--- src/rtl/adler32_pkg.sv ---
// Shared constants and state encoding for the Adler-32 receive checker
// and any transmit-side accumulator that reuses the fold step.
package adler32_pkg;

   localparam logic [15:0] ADLER_MOD    = 16'd65521;
   localparam logic [15:0] ADLER_INIT_A = 16'h0001;
   localparam logic [15:0] ADLER_INIT_B = 16'h0000;

   typedef enum logic [1:0] {
      IDLE,
      DATA,
      TRAIL,
      RESULT
   } state_e;

endpackage

--- src/rtl/adler32_update.sv ---
// One-byte Adler-32 fold: (A, B, d) -> (A', B'), each sum reduced once modulo MOD.
// Inputs are assumed already reduced (A, B < MOD), so one conditional subtract suffices.
module adler32_update
   import adler32_pkg::*;
#(
   parameter logic [15:0] MOD = ADLER_MOD
) (
   input  logic [15:0] a_in,
   input  logic [15:0] b_in,
   input  logic [7:0]  d,
   output logic [15:0] a_out,
   output logic [15:0] b_out
);

   logic [16:0] a_sum;
   logic [16:0] b_sum;

   // >= rather than >: a sum landing exactly on MOD must wrap to zero.
   always_comb begin
      a_sum = {1'b0, a_in} + {9'b0, d};
      a_out = (a_sum >= {1'b0, MOD}) ? 16'(a_sum - {1'b0, MOD}) : a_sum[15:0];
      b_sum = {1'b0, b_in} + {1'b0, a_out};
      b_out = (b_sum >= {1'b0, MOD}) ? 16'(b_sum - {1'b0, MOD}) : b_sum[15:0];
   end

endmodule

--- src/rtl/adler32_check.sv ---
// Receive-side Adler-32 verifier: folds a frame's payload, shifts in the
// big-endian 4-byte trailer, then reports match/mismatch for one cycle.
module adler32_check
   import adler32_pkg::*;
#(
   parameter logic [15:0] MOD    = ADLER_MOD,
   parameter logic [15:0] INIT_A = ADLER_INIT_A
) (
   input  logic        clock,
   input  logic        rst_n,
   input  logic        in_valid,
   output logic        in_ready,
   input  logic [7:0]  in_data,
   input  logic        in_first,
   input  logic        in_last,
   output logic        done,
   output logic        match,
   output logic        aborted,
   output logic [31:0] checksum,
   output logic [31:0] rx_checksum
);

   state_e      state_q, state_d;
   logic [15:0] a_q, a_d;
   logic [15:0] b_q, b_d;
   logic [1:0]  cnt_q, cnt_d;
   logic [31:0] rx_q, rx_d;
   logic [31:0] sum_q, sum_d;
   logic        match_q, match_d;
   logic        done_q, done_d;
   logic        aborted_q, aborted_d;
   logic        in_ready_q, in_ready_d;

   logic        xfer;
   logic [15:0] a_base, b_base;
   logic [15:0] a_fold, b_fold;
   logic [31:0] rx_next;

   // A first byte always restarts from the initial sums, whatever state we are in.
   assign a_base = in_first ? INIT_A : a_q;
   assign b_base = in_first ? ADLER_INIT_B : b_q;

   adler32_update #(.MOD(MOD)) u_update (
      .a_in  (a_base),
      .b_in  (b_base),
      .d     (in_data),
      .a_out (a_fold),
      .b_out (b_fold)
   );

   assign xfer    = in_valid && in_ready_q;
   assign rx_next = {rx_q[23:0], in_data};

   always_comb begin
      // NOTE: every signal gets a default here so no path leaves one unassigned (no latches).
      state_d   = state_q;
      a_d       = a_q;
      b_d       = b_q;
      cnt_d     = cnt_q;
      rx_d      = rx_q;
      sum_d     = sum_q;
      match_d   = match_q;
      done_d    = 1'b0;
      aborted_d = 1'b0;

      case (state_q)
         IDLE, DATA, TRAIL: begin
            if (xfer && in_first) begin
               aborted_d = (state_q != IDLE);
               a_d       = a_fold;
               b_d       = b_fold;
               cnt_d     = 2'd0;
               state_d   = in_last ? TRAIL : DATA;
            end else if (xfer && state_q == DATA) begin
               a_d = a_fold;
               b_d = b_fold;
               if (in_last) begin
                  cnt_d   = 2'd0;
                  state_d = TRAIL;
               end
            end else if (xfer && state_q == TRAIL) begin
               rx_d  = rx_next;
               cnt_d = cnt_q + 2'd1;
               if (cnt_q == 2'd3) begin
                  sum_d   = {b_q, a_q};
                  match_d = ({b_q, a_q} == rx_next);
                  done_d  = 1'b1;
                  state_d = RESULT;
               end
            end
         end
         RESULT:  state_d = IDLE;
         default: state_d = IDLE;
      endcase

      in_ready_d = (state_d != RESULT);
   end

   always_ff @(posedge clock or negedge rst_n) begin
      if (!rst_n) begin
         state_q    <= IDLE;
         a_q        <= INIT_A;
         b_q        <= ADLER_INIT_B;
         cnt_q      <= 2'd0;
         rx_q       <= 32'h0;
         sum_q      <= {ADLER_INIT_B, INIT_A};
         match_q    <= 1'b0;
         done_q     <= 1'b0;
         aborted_q  <= 1'b0;
         in_ready_q <= 1'b1;
      end else begin
         // NOTE: non-blocking so every flop samples the pre-edge values of the others.
         state_q    <= state_d;
         a_q        <= a_d;
         b_q        <= b_d;
         cnt_q      <= cnt_d;
         rx_q       <= rx_d;
         sum_q      <= sum_d;
         match_q    <= match_d;
         done_q     <= done_d;
         aborted_q  <= aborted_d;
         in_ready_q <= in_ready_d;
      end
   end

   assign in_ready    = in_ready_q;
   assign done        = done_q;
   assign match       = match_q;
   assign aborted     = aborted_q;
   assign checksum    = sum_q;
   assign rx_checksum = rx_q;

endmodule

--- config.mk ---
export PLATFORM = asap7
export DESIGN_NAME = adler32_check
export DESIGN_NICKNAME = d
export VERILOG_FILES = /design/src/rtl/adler32_pkg.sv /design/src/rtl/adler32_update.sv /design/src/rtl/adler32_check.sv
export SDC_FILE = /design/constraint.sdc
export NUM_CORES = 1
export LEC_CHECK = 0
export ABC_AREA = 1
export BUFFER_PORTS_ARGS = -buffer_cell BUFx2_ASAP7_75t_R
export CORE_ASPECT_RATIO = 0.8
export CORE_UTILIZATION = 60
export CORNER = WC
export DETAILED_ROUTE_END_ITERATION = 16
export PLACE_DENSITY = 0.8
export SYNTH_ARGS = -nofsm -noshare
export SYNTH_HDL_FRONTEND = slang
export SYNTH_SLANG_ARGS = --single-unit
--- constraint.sdc ---
# times in ps, capacitances in fF
create_clock -name clock -period 2590 [get_ports clock]
set_clock_uncertainty 10 [all_clocks]
set_input_delay 647.5 -clock clock [delete_from_list [all_inputs] [get_ports clock]]
set_output_delay 647.5 -clock clock [all_outputs]
set_load 5 [all_outputs]
--- asap7_excerpts/config.mk ---
# From asap7/config.mk (excerpt)
# The design's config.mk overrides what is set with ?=.
export DONT_USE_CELLS          = *x1p*_ASAP7* *xp*_ASAP7*
export DONT_USE_CELLS          += SDF* ICG*
export IO_PLACER_H             ?= M4
export IO_PLACER_V             ?= M5
export MIN_ROUTING_LAYER       ?= M2
export MIN_CLK_ROUTING_LAYER   ?= M4
export MAX_ROUTING_LAYER       ?= M7
--- asap7_excerpts/tech.lef ---
# From asap7/lef/asap7_tech_1x_201209.lef (excerpt)
LAYER M2
  TYPE ROUTING ;
  DIRECTION HORIZONTAL ;
  WIDTH 0.018 ;
  PITCH 0.045 0.036 ;
END M2
LAYER M3
  TYPE ROUTING ;
  DIRECTION VERTICAL ;
  PITCH 0.036 ;
  WIDTH 0.018 ;
END M3
LAYER M4
  TYPE ROUTING ;
  DIRECTION HORIZONTAL ;
  PITCH 0.048 ;
  WIDTH 0.024 ;
END M4
LAYER M5
  TYPE ROUTING ;
  DIRECTION VERTICAL ;
  PITCH 0.048 ;
  WIDTH 0.024 ;
END M5
LAYER M6
  TYPE ROUTING ;
  DIRECTION HORIZONTAL ;
  PITCH 0.064 ;
  WIDTH 0.032 ;
END M6
LAYER M7
  TYPE ROUTING ;
  DIRECTION VERTICAL ;
  PITCH 0.064 ;
  WIDTH 0.032 ;
  TYPE ROUTING ;
  DIRECTION VERTICAL ;
END M7
# From asap7/lef/asap7sc7p5t_28_R_1x_220121a.lef (excerpt)
SITE asap7sc7p5t
  CLASS CORE ;
  SIZE 0.054 BY 0.270 ;
END asap7sc7p5t
--- asap7_excerpts/setRC.tcl ---
# From asap7/setRC.tcl (excerpt)
# kohm/um and fF/um, for estimates until the routed wires are extracted.
set_layer_rc -layer M2 -resistance 4.62311E-02 -capacitance 1.84542E-01
set_layer_rc -layer M3 -resistance 3.63251E-02 -capacitance 1.53955E-01
set_layer_rc -layer M4 -resistance 2.03083E-02 -capacitance 1.89434E-01
set_layer_rc -layer M5 -resistance 1.93005E-02 -capacitance 1.71593E-01
set_layer_rc -layer M6 -resistance 1.18619E-02 -capacitance 1.76146E-01
set_layer_rc -layer M7 -resistance 1.25311E-02 -capacitance 1.47030E-01
set_wire_rc -signal -resistance 3.23151E-02 -capacitance 1.73323E-01
set_wire_rc -clock -resistance 5.13971E-02 -capacitance 1.44549E-01
--- asap7_excerpts/cells.lib ---
/* Excerpt of the cell library that the flow read, with its values unchanged. Cells: for some kinds
   of gate, the type with the most total area after synthesis (run 1). Some cells of the worst setup
   path after synthesis (run 1) are included. Delay tables are given for some arcs of that path, cut
   to the rows and columns near its slews and loads. Units and nominal conditions, the same in each
   file, are given once. Other cells, attributes and tables are omitted. */
/* asap7/lib/NLDM/asap7sc7p5t_AO_RVT_SS_nldm_211120.lib.gz */
library (asap7sc7p5t_AO_RVT_SS_nldm_211120) {
  delay_model : table_lookup;
  capacitive_load_unit (1,ff);
  leakage_power_unit : "1pW";
  time_unit : "1ps";
  voltage_unit : "1V";
  nom_temperature : 100;
  nom_voltage : 0.63;
  operating_conditions (PVT_0P63V_100C) {
    process : 1;
    temperature : 100;
    voltage : 0.63;
  }
  lu_table_template (delay_template_7x7_x1) {
    variable_1 : input_net_transition;
    variable_2 : total_output_net_capacitance;
  }
  cell (AOI21x1_ASAP7_75t_R) {
    area : 0.11664;
    pin (Y) {
      direction : output;
      function : "(!A1 * !B) + (!A2 * !B)";
      max_capacitance : 23.04;
      timing () {
        related_pin : "A1";
        timing_sense : negative_unate;
        timing_type : combinational;
        cell_rise (delay_template_7x7_x1) {
          index_1 ("40, 80");
          index_2 ("2.88, 5.76");
          values ( \
            "37.0366, 55.6323", \
            "45.2268, 65.6688" \
          );
        }
      }
    }
    pin (A1) {
      direction : input;
      capacitance : 1.02945;
    }
    pin (A2) {
      direction : input;
      capacitance : 0.885352;
    }
    pin (B) {
      direction : input;
      capacitance : 1.06635;
    }
  }
}
/* asap7/lib/NLDM/asap7sc7p5t_INVBUF_RVT_SS_nldm_220122.lib.gz */
library (asap7sc7p5t_INVBUF_RVT_SS_nldm_211120) {
  lu_table_template (delay_template_7x7_x1) {
    variable_1 : input_net_transition;
    variable_2 : total_output_net_capacitance;
  }
  cell (BUFx6f_ASAP7_75t_R) {
    area : 0.1458;
    pin (Y) {
      direction : output;
      function : "A";
      max_capacitance : 184.32;
      timing () {
        related_pin : "A";
        timing_sense : positive_unate;
        timing_type : combinational;
        cell_fall (delay_template_7x7_x1) {
          index_1 ("5, 10");
          index_2 ("5.76, 11.52");
          values ( \
            "26.8166, 32.4494", \
            "28.6431, 34.2268" \
          );
        }
      }
    }
    pin (A) {
      direction : input;
      capacitance : 1.11924;
    }
  }
  cell (INVx2_ASAP7_75t_R) {
    area : 0.05832;
    pin (Y) {
      direction : output;
      function : "!A";
      max_capacitance : 92.16;
      timing () {
        related_pin : "A";
        timing_sense : negative_unate;
        timing_type : combinational;
        cell_rise (delay_template_7x7_x1) {
          index_1 ("40, 80");
          index_2 ("2.88, 5.76");
          values ( \
            "26.0429, 36.1645", \
            "34.8508, 49.1032" \
          );
        }
      }
    }
    pin (A) {
      direction : input;
      capacitance : 1.10936;
    }
  }
}
/* asap7/lib/NLDM/asap7sc7p5t_OA_RVT_SS_nldm_211120.lib.gz */
library (asap7sc7p5t_OA_RVT_SS_nldm_211120) {
  lu_table_template (delay_template_7x7_x1) {
    variable_1 : input_net_transition;
    variable_2 : total_output_net_capacitance;
  }
  cell (OAI21x1_ASAP7_75t_R) {
    area : 0.11664;
    pin (Y) {
      direction : output;
      function : "(!A1 * !A2) + (!B)";
      max_capacitance : 46.08;
      timing () {
        related_pin : "A2";
        timing_sense : negative_unate;
        timing_type : combinational;
        cell_rise (delay_template_7x7_x1) {
          index_1 ("10, 20, 40, 80");
          index_2 ("0.72, 1.44, 2.88");
          values ( \
            "16.3733, 20.9956, 30.1969", \
            "18.913, 23.5581, 32.7193", \
            "23.016, 28.2691, 37.8724", \
            "28.5238, 35.1494, 46.5346" \
          );
        }
      }
    }
    pin (A1) {
      direction : input;
      capacitance : 1.02824;
    }
    pin (A2) {
      direction : input;
      capacitance : 0.874367;
    }
    pin (B) {
      direction : input;
      capacitance : 1.16756;
    }
  }
}
/* asap7/lib/NLDM/asap7sc7p5t_SEQ_RVT_SS_nldm_220123.lib */
library (asap7sc7p5t_SEQ_RVT_SS_nldm_220123) {
  cell (DFFASRHQNx1_ASAP7_75t_R) {
    area : 0.37908;
    leakage_power () {
      value : 4004.39;
    }
    pin (QN) {
      direction : output;
      function : "IQN";
      max_capacitance : 46.08;
    }
    pin (CLK) {
      direction : input;
      capacitance : 0.433982;
    }
    pin (D) {
      direction : input;
      capacitance : 0.527811;
    }
    pin (RESETN) {
      direction : input;
      capacitance : 0.704025;
    }
    pin (SETN) {
      direction : input;
      capacitance : 1.02641;
    }
    ff (IQN,IQNN) {
      clear : "!SETN";
      clocked_on : "CLK";
      next_state : "!D";
      preset : "!RESETN";
    }
  }
}
/* asap7/lib/NLDM/asap7sc7p5t_SIMPLE_RVT_SS_nldm_211120.lib.gz */
library (asap7sc7p5t_SIMPLE_RVT_SS_nldm_211120) {
  lu_table_template (delay_template_7x7_x1) {
    variable_1 : input_net_transition;
    variable_2 : total_output_net_capacitance;
  }
  cell (AND2x2_ASAP7_75t_R) {
    area : 0.08748;
    pin (Y) {
      direction : output;
      function : "(A * B)";
      max_capacitance : 92.16;
      timing () {
        related_pin : "B";
        timing_sense : positive_unate;
        timing_type : combinational;
        cell_fall (delay_template_7x7_x1) {
          index_1 ("10, 20, 40, 80");
          index_2 ("1.44, 2.88");
          values ( \
            "30.1334, 34.8366", \
            "33.7086, 38.4094", \
            "40.9098, 45.5245", \
            "52.0512, 57.0897" \
          );
        }
      }
    }
    pin (A) {
      direction : input;
      capacitance : 0.447496;
    }
    pin (B) {
      direction : input;
      capacitance : 0.490388;
    }
  }
  cell (NAND2x1_ASAP7_75t_R) {
    area : 0.08748;
    leakage_power () {
      value : 1019.9;
    }
    pin (Y) {
      direction : output;
      function : "(!A) + (!B)";
      max_capacitance : 46.08;
    }
    pin (A) {
      direction : input;
      capacitance : 0.924899;
    }
    pin (B) {
      direction : input;
      capacitance : 0.924444;
    }
  }
  cell (NAND2x2_ASAP7_75t_R) {
    area : 0.1458;
    pin (Y) {
      direction : output;
      function : "(!A) + (!B)";
      max_capacitance : 92.16;
      timing () {
        related_pin : "B";
        timing_sense : negative_unate;
        timing_type : combinational;
        cell_fall (delay_template_7x7_x1) {
          index_1 ("40, 80");
          index_2 ("2.88, 5.76, 11.52");
          values ( \
            "22.8616, 30.7435, 43.6297", \
            "29.7979, 40.5806, 56.8389" \
          );
        }
      }
    }
    pin (A) {
      direction : input;
      capacitance : 1.79122;
    }
    pin (B) {
      direction : input;
      capacitance : 1.91095;
    }
  }
  cell (NOR2x1_ASAP7_75t_R) {
    area : 0.08748;
    leakage_power () {
      value : 1352.53;
    }
    pin (Y) {
      direction : output;
      function : "(!A * !B)";
      max_capacitance : 46.08;
      timing () {
        related_pin : "A";
        timing_sense : negative_unate;
        timing_type : combinational;
        cell_fall (delay_template_7x7_x1) {
          index_1 ("20, 40, 80");
          index_2 ("0.72, 1.44, 2.88, 5.76");
          values ( \
            "17.4058, 21.118, 28.2535, 42.3532", \
            "23.6587, 28.3449, 35.9602, 49.8647", \
            "32.5823, 38.8807, 49.1963, 65.5221" \
          );
        }
      }
    }
    pin (A) {
      direction : input;
      capacitance : 0.940205;
    }
    pin (B) {
      direction : input;
      capacitance : 0.955654;
    }
  }
}
**Use of the excerpt's cells after synthesis (run 1)**

Instances and area:

| cell | number | area of all instances (sq um) |
|---|---|---|
| DFFASRHQNx1 | 104 | 39.424 |
| NOR2x1 | 148 | 12.947 |
| NAND2x1 | 101 | 8.835 |
| OAI21x1 | 74 | 8.631 |
| AOI21x1 | 52 | 6.065 |
| AND2x2 | 25 | 2.187 |
| BUFx6f | 3 | 0.437 |
| NAND2x2 | 3 | 0.437 |
| INVx2 | 3 | 0.175 |
| other types (30) | 501 | 45.125 |
| total | 1014 | 124.265 |

**Cell delays on the worst setup path before layout (run 1)**

OpenSTA, ideal clock, no wires.

- Path kind: input port to flip-flop
- Arrival at the input port: 647.5 ps

Arc by arc:

| cell | timing arc | edges | slew at the input (ps) | fanout | load capacitance (fF) | arc delay (ps) | output arrival (ps) |
|---|---|---|---|---|---|---|---|
| BUFx6f | A->Y | fall->fall | 0.0 | 8 | 9.51 | 28.7 | 676.2 |
| OAI21x1 | A1->Y | fall->rise | 23.2 | 2 | 2.02 | 28.9 | 705.1 |
| INVx2 | A->Y | rise->fall | 43.3 | 2 | 2.37 | 21.4 | 726.6 |
| FAx1 | B->CON | fall->rise | 22.0 | 3 | 2.64 | 61.2 | 787.8 |
| INVx1 | A->Y | rise->fall | 105.6 | 1 | 1.13 | 32.1 | 819.9 |
| NAND3x1 | B->Y | fall->rise | 35.0 | 1 | 0.87 | 29.2 | 849.1 |
| OAI21x1 | A2->Y | rise->fall | 35.8 | 4 | 3.86 | 33.0 | 882.1 |
| XOR2x2 | A->Y | fall->rise | 46.9 | 3 | 2.42 | 64.3 | 946.3 |
| NOR2x1 | A->Y | rise->fall | 27.4 | 3 | 3.10 | 32.2 | 978.5 |
| INVx2 | A->Y | fall->rise | 40.2 | 4 | 3.88 | 29.6 | 1008.1 |
| NOR2x1 | A->Y | rise->fall | 36.5 | 2 | 1.33 | 26.4 | 1034.5 |
| NAND2x1 | A->Y | fall->rise | 26.2 | 2 | 2.07 | 31.6 | 1066.1 |
| [8 not listed] | - | - | - | - | - | - | - |
| AOI21x1 | A1->Y | fall->rise | 46.9 | 5 | 4.21 | 47.2 | 1500.6 |
| AOI21x1 | A2->Y | rise->fall | 70.8 | 3 | 2.59 | 34.4 | 1535.0 |
| OAI21x1 | A2->Y | fall->rise | 40.9 | 2 | 1.45 | 28.5 | 1563.4 |
| AND2x2 | B->Y | rise->rise | 36.6 | 2 | 1.83 | 39.6 | 1603.0 |
| NOR2x1 | B->Y | rise->fall | 21.6 | 2 | 1.47 | 19.9 | 1623.0 |
| NOR2x1 | A->Y | fall->rise | 27.6 | 2 | 2.84 | 34.1 | 1657.1 |
| NAND2x2 | B->Y | rise->fall | 47.7 | 4 | 3.80 | 26.9 | 1684.0 |
| OAI21x1 | A1->Y | fall->rise | 30.7 | 5 | 4.86 | 49.4 | 1733.4 |
| BUFx6f | A->Y | rise->rise | 80.7 | 10 | 7.12 | 47.6 | 1781.0 |
| NAND2x1 | B->Y | rise->fall | 25.3 | 2 | 1.41 | 18.6 | 1799.6 |
| AND2x2 | B->Y | fall->fall | 21.1 | 1 | 0.87 | 32.2 | 1831.8 |
| OAI21x1 | A2->Y | fall->rise | 12.8 | 1 | 0.53 | 15.8 | 1847.7 |

- Arrival: 1847.7 ps
- Data required time: 2543.5 ps
- Path slack: 695.9 ps

==> results of run 1 <==
[layer usage]
layer	global-route usage, %	wire [µm]
M2	31.47	1021
M3	21.64	1205
M4	2.665	347
M5	3.029	79
M6	0	0
M7	0.02083	0
[registers in the layout, summed over array words and instances (netlist names)]
name,cells
done,1
state_q,2
b_q,16
cnt_q,2
checksum,32
aborted,1
match,1
in_ready,1
rx_checksum,32
a_q,16
[worst register-to-register path: cells and delay by family, from the launching register on]
family / cells / stage delay [ps]
compound gates: 10 / 425
xor+xnor: 2 / 138
fa+ha+maj: 3 / 177
buf+inv: 7 / 320
flops: 1 / 104
simple gates: 9 / 308
[report_power, final]
group,internal (mW),total [mW],switching (mW)
clock network,0.00688,0.0214,0.0145
registers,0.0500,0.0637,0.0135
logic,0.0625,0.155,0.0913
[layout make-up]
class / instances / area (µm²)
tap: 94 / 2.741
clock buffer: 10 / 0.9914
inverter: 191 / 8.413
sequential: 104 / 39.42
clock inverter: 6 / 1.137
fill: 1194 / 66.62
tie: 104 / 4.549
multi-input combinational: 680 / 73.15
timing repair buffer: 88 / 6.503
[cell families after synthesis]
| group | count (synthesis) | synth area share [%] |
|---|---|---|
| xor+xnor | 66 | 8.530 |
| buf+inv | 229 | 9.375 |
| simple gates | 352 | 27.22 |
| flops | 104 | 31.73 |
| other cells | 1 | 0.03520 |
| fa+ha+maj | 4 | 0.5984 |
| compound gates | 258 | 22.52 |
[metrics by stage]
stage,hold slack [ps],cell area (µm²)
final,85.28,136.9
after global routing,87.50,136.9
after CTS,85.84,136.9
after detailed placement,86.75,134.8
after global placement,83.67,134.8
after floorplan,74.20,128.8
[Yosys cell counts (2+ instances only)]
master       instances  share of area [%]
AND2x2              25                1.8
AO22x1              15                1.6
AND4x1               2               0.16
OR4x1                2               0.16
OAI22x1              2               0.23
OAI21x1             74                6.9
NOR2x2               3               0.35
NOR2x1             148                 10
FAx1                 3               0.49
NOR3x1              11                1.4
OR5x1                4               0.38
OA21x2              18                1.5
DFFASRHQNx1        104                 32
AOI21x1             52                4.9
NAND3x1             23                3.0
AOI211x1             2               0.28
OR3x1                3               0.21
AND3x1              26                1.8
BUFx3                2               0.14
AO221x1              4               0.47
BUFx6f               3               0.35
NAND2x1            101                7.1
INVx1              188                6.6
NAND2x2              3               0.35
AO21x1              86                6.1
INVx2                3               0.14
XNOR2x2             15                1.9
AO32x1               2               0.19
BUFx2               31                1.8
XOR2x2              50                6.5
[worst max-delay path by stage]
stage	start	to	depth (start not counted)
3_3_place_gp	in_first	b_q[2]$_DFFE_PN0P_	31
2_1_floorplan	in_first	b_q[8]$_DFFE_PN0P_	32
6_report	in_first	b_q[3]$_DFFE_PN0P_	31
5_1_grt	in_first	b_q[3]$_DFFE_PN0P_	31
4_1_cts	in_first	b_q[2]$_DFFE_PN0P_	31
3_5_place_dp	in_first	b_q[3]$_DFFE_PN0P_	31
==> out/metrics.cfg, run 1 <==
[run_status]
status=complete, no violations

[route]
drt-total-wl_mm=2.653
ant_nets=0
dr.pass1.iters=4
drt_iter0_drc=242
vias_per_cell=7.060
drc=0
wire_per_inst_um=2.078
via_count=9015

[yosys]
synthCells=1014
postSynth.asyncResetShare_pct=100.0
synth_seq_area_share_pct=31.73
avgSynthCellArea_um2=0.1225
yosys_most_used_dff=DFFASRHQNx1
ys_ff_latch=104
yosysWarnings=1
syn-cell-area_um2=124.3
ys_types=39

[power]
finalPower_mw=0.2399
ir_drop_mv=0.9821
p_per_area_nw_per_um2=1752
leakagePower_nw=1316

[clock_tree]
postCtsHoldBufs=0
cts_setup_buffers=0
cts-buffers-inserted=9
cts.sinks=104
clk_latency_ps=103
post_cts_resize_count=0
clk_pin_slew_ps=50
htree_levels=3
cts_tree=built
cts_buffer_depth=2
clockRootBuffer=BUFx4

[die]
die_w_um=18.09
io_pins=81
start_util_pct=61.06
die_area_um2=269.0
rows=47
core_area_um2=203.5
die_height_um=14.87

[grt]
grt_max_degree=57
overflow=0
grtUsageTotal_pct=11.94
grt_pass1_vias=8013
grt_pass1_wl_mm=4.122

[worst_setup_path]
worst-path-buf-inv=7
crit_family=buffers and inverters
cp_slowest_cell=BUFx2
crit_arrival_ps=2185
crit_path_max_incr_delay_ps=131
end_kind=register
rr_endpoint=b_q[3]$_DFFE_PN0P_
cp_data_required_time_ps=2651
rrSetupSlack_ps=1079
critical_path_peak_fanout=24
path_class=in -> reg
r2r_start=a_q[0]$_DFFE_PN1P_
reg2reg_depth=31
cp_common_cell=OAI21x1
startpoint_type=primary input

[sta]
timing.final.crit_share_pct=82.02
rsz0062_at_grt=false
min_period_ps=2124
setup_tns_ps=0
finalMaxSlewViolations=0
hold_violations=0
worst_slack_ps=465.7
fmax_ghz=0.4707
setup_viol=0
relSlewSlack_pct=18.62
worst_slew_pin_slew_ps=260.4

[placed_design]
io_buffer_count=80
gp_congestion=0.6221
dp_hpwl_mm=2.167
dp.cells=1261
pre_cts_ws_ps=367.6

[min_path]
hp-class=reg -> reg
hold_depth=1
hp-start=b_q[1]$_DFFE_PN0P_
holdPathEnd=b_q[1]$_DFFE_PN0P_

[final_layout]
antenna_cells=0
drive_above_1_share_pct=19.02
final_cell_mix=187 x INVx1, 148 x NOR2x1, 104 x DFFASRHQNx1, 104 x TIEHIx1, 101 x NAND2x1
nNetsFinal=1194
final_common_cell=INVx1
fin_cells=1277
areaGrowthSynthToFinish_pct=10.17
utilization_pct=67.27

[run]
cap_viol_max_count=0

Note: power is estimated with default switching activity, not from simulation.
==> run 2, diff against run 1 <==
--- a/config.mk
+++ b/config.mk
@@ -8,10 +8,10 @@
 export ABC_AREA = 1
 export BUFFER_PORTS_ARGS = -buffer_cell BUFx2_ASAP7_75t_R
 export CORE_ASPECT_RATIO = 0.8
-export CORE_UTILIZATION = 60
+export CORE_UTILIZATION = 55
 export CORNER = WC
 export DETAILED_ROUTE_END_ITERATION = 16
-export PLACE_DENSITY = 0.8
+export PLACE_DENSITY = 0.77
 export SYNTH_ARGS = -nofsm -noshare
 export SYNTH_HDL_FRONTEND = slang
 export SYNTH_SLANG_ARGS = --single-unit
==> constraint.sdc (replaced) <==
# times in ps, capacitances in fF
create_clock -name clock -period 1720 [get_ports clock]
set_clock_uncertainty 10 [all_clocks]
set_input_delay 430 -clock clock [delete_from_list [all_inputs] [get_ports clock]]
set_output_delay 430 -clock clock [all_outputs]
set_load 5 [all_outputs]
==> run 2 against run 1 <==
Compared with the run above: sequential share of layout area is 0.13 points lower; non-clock buffer count rose by 4; final cell count is 0.63% higher; cell area is 0.47% higher; flip-flop and latch count unchanged; global-route usage is 0.59 points lower.
==> out/metrics.cfg, run 2 (synthesized netlist as in run 1, its figures left out) <==
[grt]
overflow=0
grt_pass1_wl_mm=4.164
grt_pass1_vias=7985
grtUsageTotal_pct=11.35
grt_max_degree=65

[final_layout]
antenna_cells=0
fill_cells=1247
final_cell_mix=187 x INVx1, 148 x NOR2x1, 104 x DFFASRHQNx1, 104 x TIEHIx1, 101 x NAND2x1
fin_cells=1285
areaGrowthSynthToFinish_pct=10.69
nNetsFinal=1198
utilization_pct=62.11
drive_above_1_share_pct=19.29
final_common_cell=INVx1

[power]
leakagePower_nw=1325
ir_drop_mv=0.7699
p_per_area_nw_per_um2=2631

[clock_tree]
cts_buffer_depth=2
clk_latency_ps=105
clk_pin_slew_ps=55
cts_tree=built
postCtsHoldBufs=0
post_cts_resize_count=0
clockRootBuffer=BUFx4
htree_levels=3
cts-buffers-inserted=9
cts_setup_buffers=0
cts.sinks=104

[worst_setup_path]
path_class=in -> reg
end_kind=register
crit_arrival_ps=1721
startpoint_type=primary input
critical_path_peak_fanout=22
cp_data_required_time_ps=1780
reg2reg_depth=30
rrSetupSlack_ps=311

[route]
drt-total-wl_mm=2.687
drt_iter0_drc=194
vias_per_cell=7.063
ant_nets=0
via_count=9076
drc=0
wire_per_inst_um=2.091
dr.pass1.iters=3

[placed_design]
dp_hpwl_mm=2.204
pre_cts_ws_ps=-39.62
dp.cells=1269
gp_congestion=0.6145
io_buffer_count=80

[die]
rows=49
start_util_pct=56.11
die_area_um2=290.4
core_area_um2=221.5
io_pins=81
die_height_um=15.44
die_w_um=18.81

[min_path]
hp-class=reg -> reg
hold_depth=1

[sta]
fmax_ghz=0.6022
finalMaxSlewViolations=0
setup_viol=0
timing.final.crit_share_pct=96.55
min_period_ps=1661
worst_slew_pin_slew_ps=271.6
holdWs_ps=83.86
relSlewSlack_pct=15.13
hold_violations=0
rsz0062_at_grt=false
worst_slack_ps=59.35

[run]
cap_viol_max_count=0

[run_status]
status=complete, no violations

run 2: changes by cell type in the layout (fill, tap and decap cells not counted):
cell and delta:
CKINVDCx6p67 -1, BUFx3 +2, INVx8 +1, BUFx2 +2
BUFx5 -1, CKINVDCx8 +2, INVx6 -1
run 2: per-stage QoR:
step,area [µm²],setup TNS [ps],power (mW)
floorplan,128.8,0,0.2912
global placement,135.2,-32.39,0.3270
detailed placement,135.2,-285.5,0.3290
CTS,137.5,0,0.3613
global route,137.5,0,0.3757
finish,137.5,0,0.3619
run 2: area by class of cell:
class                           count  area [µm²]  area share, %
Tie cell                          104       4.549          3.307
Timing Repair Buffer               92       6.780          4.929
Clock buffer                        9      0.9185         0.6678
Inverter                          191       8.413          6.116
Sequential cell                   104       39.42          28.66
Multi-Input combinational cell    680       73.15          53.18
Tap cell                           98       2.858          2.078
Clock inverter                      7       1.458          1.060
run 2: where the power goes:
part | internal [mW] | leakage (nW) | switching, mW
Combinational | 0.0941 | 1070 | 0.138
Sequential | 0.0753 | 222 | 0.0199
Clock | 0.0106 | 32.6 | 0.0227
Total | 0.180 | 1330 | 0.181
run 2: final timing paths:
kind	from	end
max in group asynchronous	rst_n	checksum[0]$_DFFE_PN1P_
max reg2reg	a_q[0]$_DFFE_PN1P_	b_q[2]$_DFFE_PN0P_
max	in_first	b_q[2]$_DFFE_PN0P_
min in group asynchronous	rst_n	rx_checksum[30]$_DFFE_PN0P_
min reg2reg	b_q[1]$_DFFE_PN0P_	b_q[1]$_DFFE_PN0P_
min	b_q[1]$_DFFE_PN0P_	b_q[1]$_DFFE_PN0P_
run 2: metal layers:
layer  vias to the layer above  GRT usage (%)  wire [µm]
M1                        3419              -          -
M2                        4935          30.36       1042
M3                         663          20.35       1203
M4                          59          3.285        386
M5                           0          2.018         54
M6                           0              0          0
M7                           -              0          0
run 2: critical path: stages:
cell,delay [ps]
BUFx2,49
BUFx2,68
BUFx3,83
NOR2x1,40
AND3x1,64
INVx1,33
AOI21x1,31
AOI21x1,36
NOR3x1,34
NAND3x1,38
OAI21x1,31
NAND2x1,35
XNOR2x2,69
FAx1,36
INVx1,42
FAx1,76
OAI21x1,45
AOI21x1,52
AOI21x1,39
OAI21x1,30
AND2x2,41
NOR2x1,21
NOR2x1,35
NAND2x2,29
OAI21x1,84
INVx2,64
OA21x2,54
AOI21x1,19
==> run 3, diff against run 2 <==
==> constraint.sdc (replaced) <==
# times in ps, capacitances in fF
create_clock -name clock -period 1480 [get_ports clock]
set_clock_uncertainty 10 [all_clocks]
set_input_delay 370 -clock clock [delete_from_list [all_inputs] [get_ports clock]]
set_output_delay 370 -clock clock [all_outputs]
set_load 5 [all_outputs]
==> run 3 against run 2 <==
Compared with the run above: non-clock buffer count grew 130; critical path type unchanged; critical endpoint is now b_q[8]$_DFFE_PN0P_; highest routed layer unchanged; count of clock-buffer cells in the layout is 1 higher; die area did not move.
==> out/metrics.cfg, run 3 (synthesized netlist as in run 1, its figures left out) <==
[placed_design]
gp_congestion=0.5935
pre_cts_ws_ps=-49.80
io_buffer_count=80
dp_hpwl_mm=2.291
place_area_um2=145.3

[clock_tree]
clk_latency_ps=102
post_cts_resize_count=0
cts-buffers-inserted=9
cts.sinks=104
cts_buffer_depth=2
postCtsHoldBufs=0
clk_pin_slew_ps=51
cts_setup_buffers=0
clockRootBuffer=BUFx4
htree_levels=3
cts_tree=built

[run_status]
status=complete, no violations

[power]
p_per_area_nw_per_um2=3061
finalPower_mw=0.4516
ir_drop_mv=0.9271
leakagePower_nw=1534

[sta]
hold_violations=0
worst_slack_ps=51.14
fmax_ghz=0.6999
rsz0062_at_grt=false
timing.final.crit_share_pct=96.54
setup_viol=0
worst_slew_pin_slew_ps=235.2
relSlewSlack_pct=26.50
finalMaxSlewViolations=0
holdWs_ps=88.77
min_period_ps=1429

[final_layout]
fill_cells=1234
utilization_pct=66.61
design_area_um2=147.5
antenna_cells=0
drive_above_1_share_pct=27.64
nNetsFinal=1328
final_common_cell=BUFx2
multi_input_area_um2=73.44
areaGrowthSynthToFinish_pct=18.71
final_cell_mix=208 x BUFx2, 187 x INVx1, 145 x NOR2x1
ff_latch_area_um2=39.42

[worst_setup_path]
cp_slowest_cell=XNOR2x2
worst-path-buf-inv=8
rr_endpoint=b_q[8]$_DFFE_PN0P_
startpoint_type=primary input
crit_arrival_ps=1489
path_class=in -> reg
r2r_start=a_q[0]$_DFFE_PN1P_
crit_family=buffers and inverters
reg2reg_depth=33
end_kind=register
rrSetupSlack_ps=245
cp_data_required_time_ps=1540
critical_path_peak_fanout=11
crit_path_max_incr_delay_ps=62
cp_common_cell=OAI21x1

[min_path]
holdPathEnd=checksum[23]$_DFFE_PN0P_
hp-class=reg -> reg
hp-start=checksum[23]$_DFFE_PN0P_
hold_depth=2

[grt]
overflow=0
grt_max_degree=54
grt_pass1_wl_mm=4.389
grtUsageTotal_pct=11.75
grt_pass1_vias=8659

[die]
start_util_pct=56.11
die_height_um=15.44
die_w_um=18.81
die_area_um2=290.4
core_area_um2=221.5
rows=49
io_pins=81

[route]
wire_per_inst_um=1.929
via_count=9489
drt-total-wl_mm=2.730
drt_iter0_drc=199
ant_nets=0
vias_per_cell=6.706
dr.pass1.iters=4
drc=0

[run]
cap_viol_max_count=0

run 3: how the worst max path moves through the flow:
stage	start	end	cells after the start
floorplan	in_first	b_q[8]$_DFFE_PN0P_	32
global placement	in_first	b_q[8]$_DFFE_PN0P_	33
detailed placement	in_first	b_q[8]$_DFFE_PN0P_	33
CTS	in_first	b_q[8]$_DFFE_PN0P_	33
global route	in_first	b_q[8]$_DFFE_PN0P_	33
finish	in_first	b_q[8]$_DFFE_PN0P_	33
run 3: through the flow:
step / instances / TNS [ps]
2_1_floorplan: 1117 / -1330
3_3_place_gp: 1399 / -51.44
3_5_place_dp: 1399 / -468.0
4_1_cts: 1415 / 0
5_1_grt: 1415 / 0
6_report: 1415 / 0
run 3: cell type report:
cell class,count,share of cell area [%]
tap,98,1.937
tie,104,3.084
multi-input combinational,680,49.78
clock inverter,6,0.7610
timing repair buffer,222,11.26
sequential,104,26.72
inverter,191,5.713
clock buffer,10,0.7413
run 3: tightest hold or removal path, cell delays in order, from the launching register on:
cell and delay (ps):
DFFASRHQNx1 85, INVx1 15, AO22x1 30
run 3: power breakdown:
| part | internal, mW | switching (mW) | leakage, nW |
|---|---|---|---|
| Sequential | 0.0875 | 0.0234 | 222 |
| Clock | 0.0132 | 0.0251 | 31.5 |
| Combinational | 0.133 | 0.168 | 1280 |
run 3: layer usage:
layer / GRT usage, % / wire [µm] / up-vias / share of wire, %
M7: 0 / 0 / - / 0
M6: 0 / 0 / 0 / 0
M3: 21.91 / 1248 / 690 / 46
M4: 2.546 / 405 / 47 / 15
M2: 31.45 / 1033 / 5073 / 38
M1: - / - / 3679 / -
M5: 1.780 / 43 / 0 / 1.6
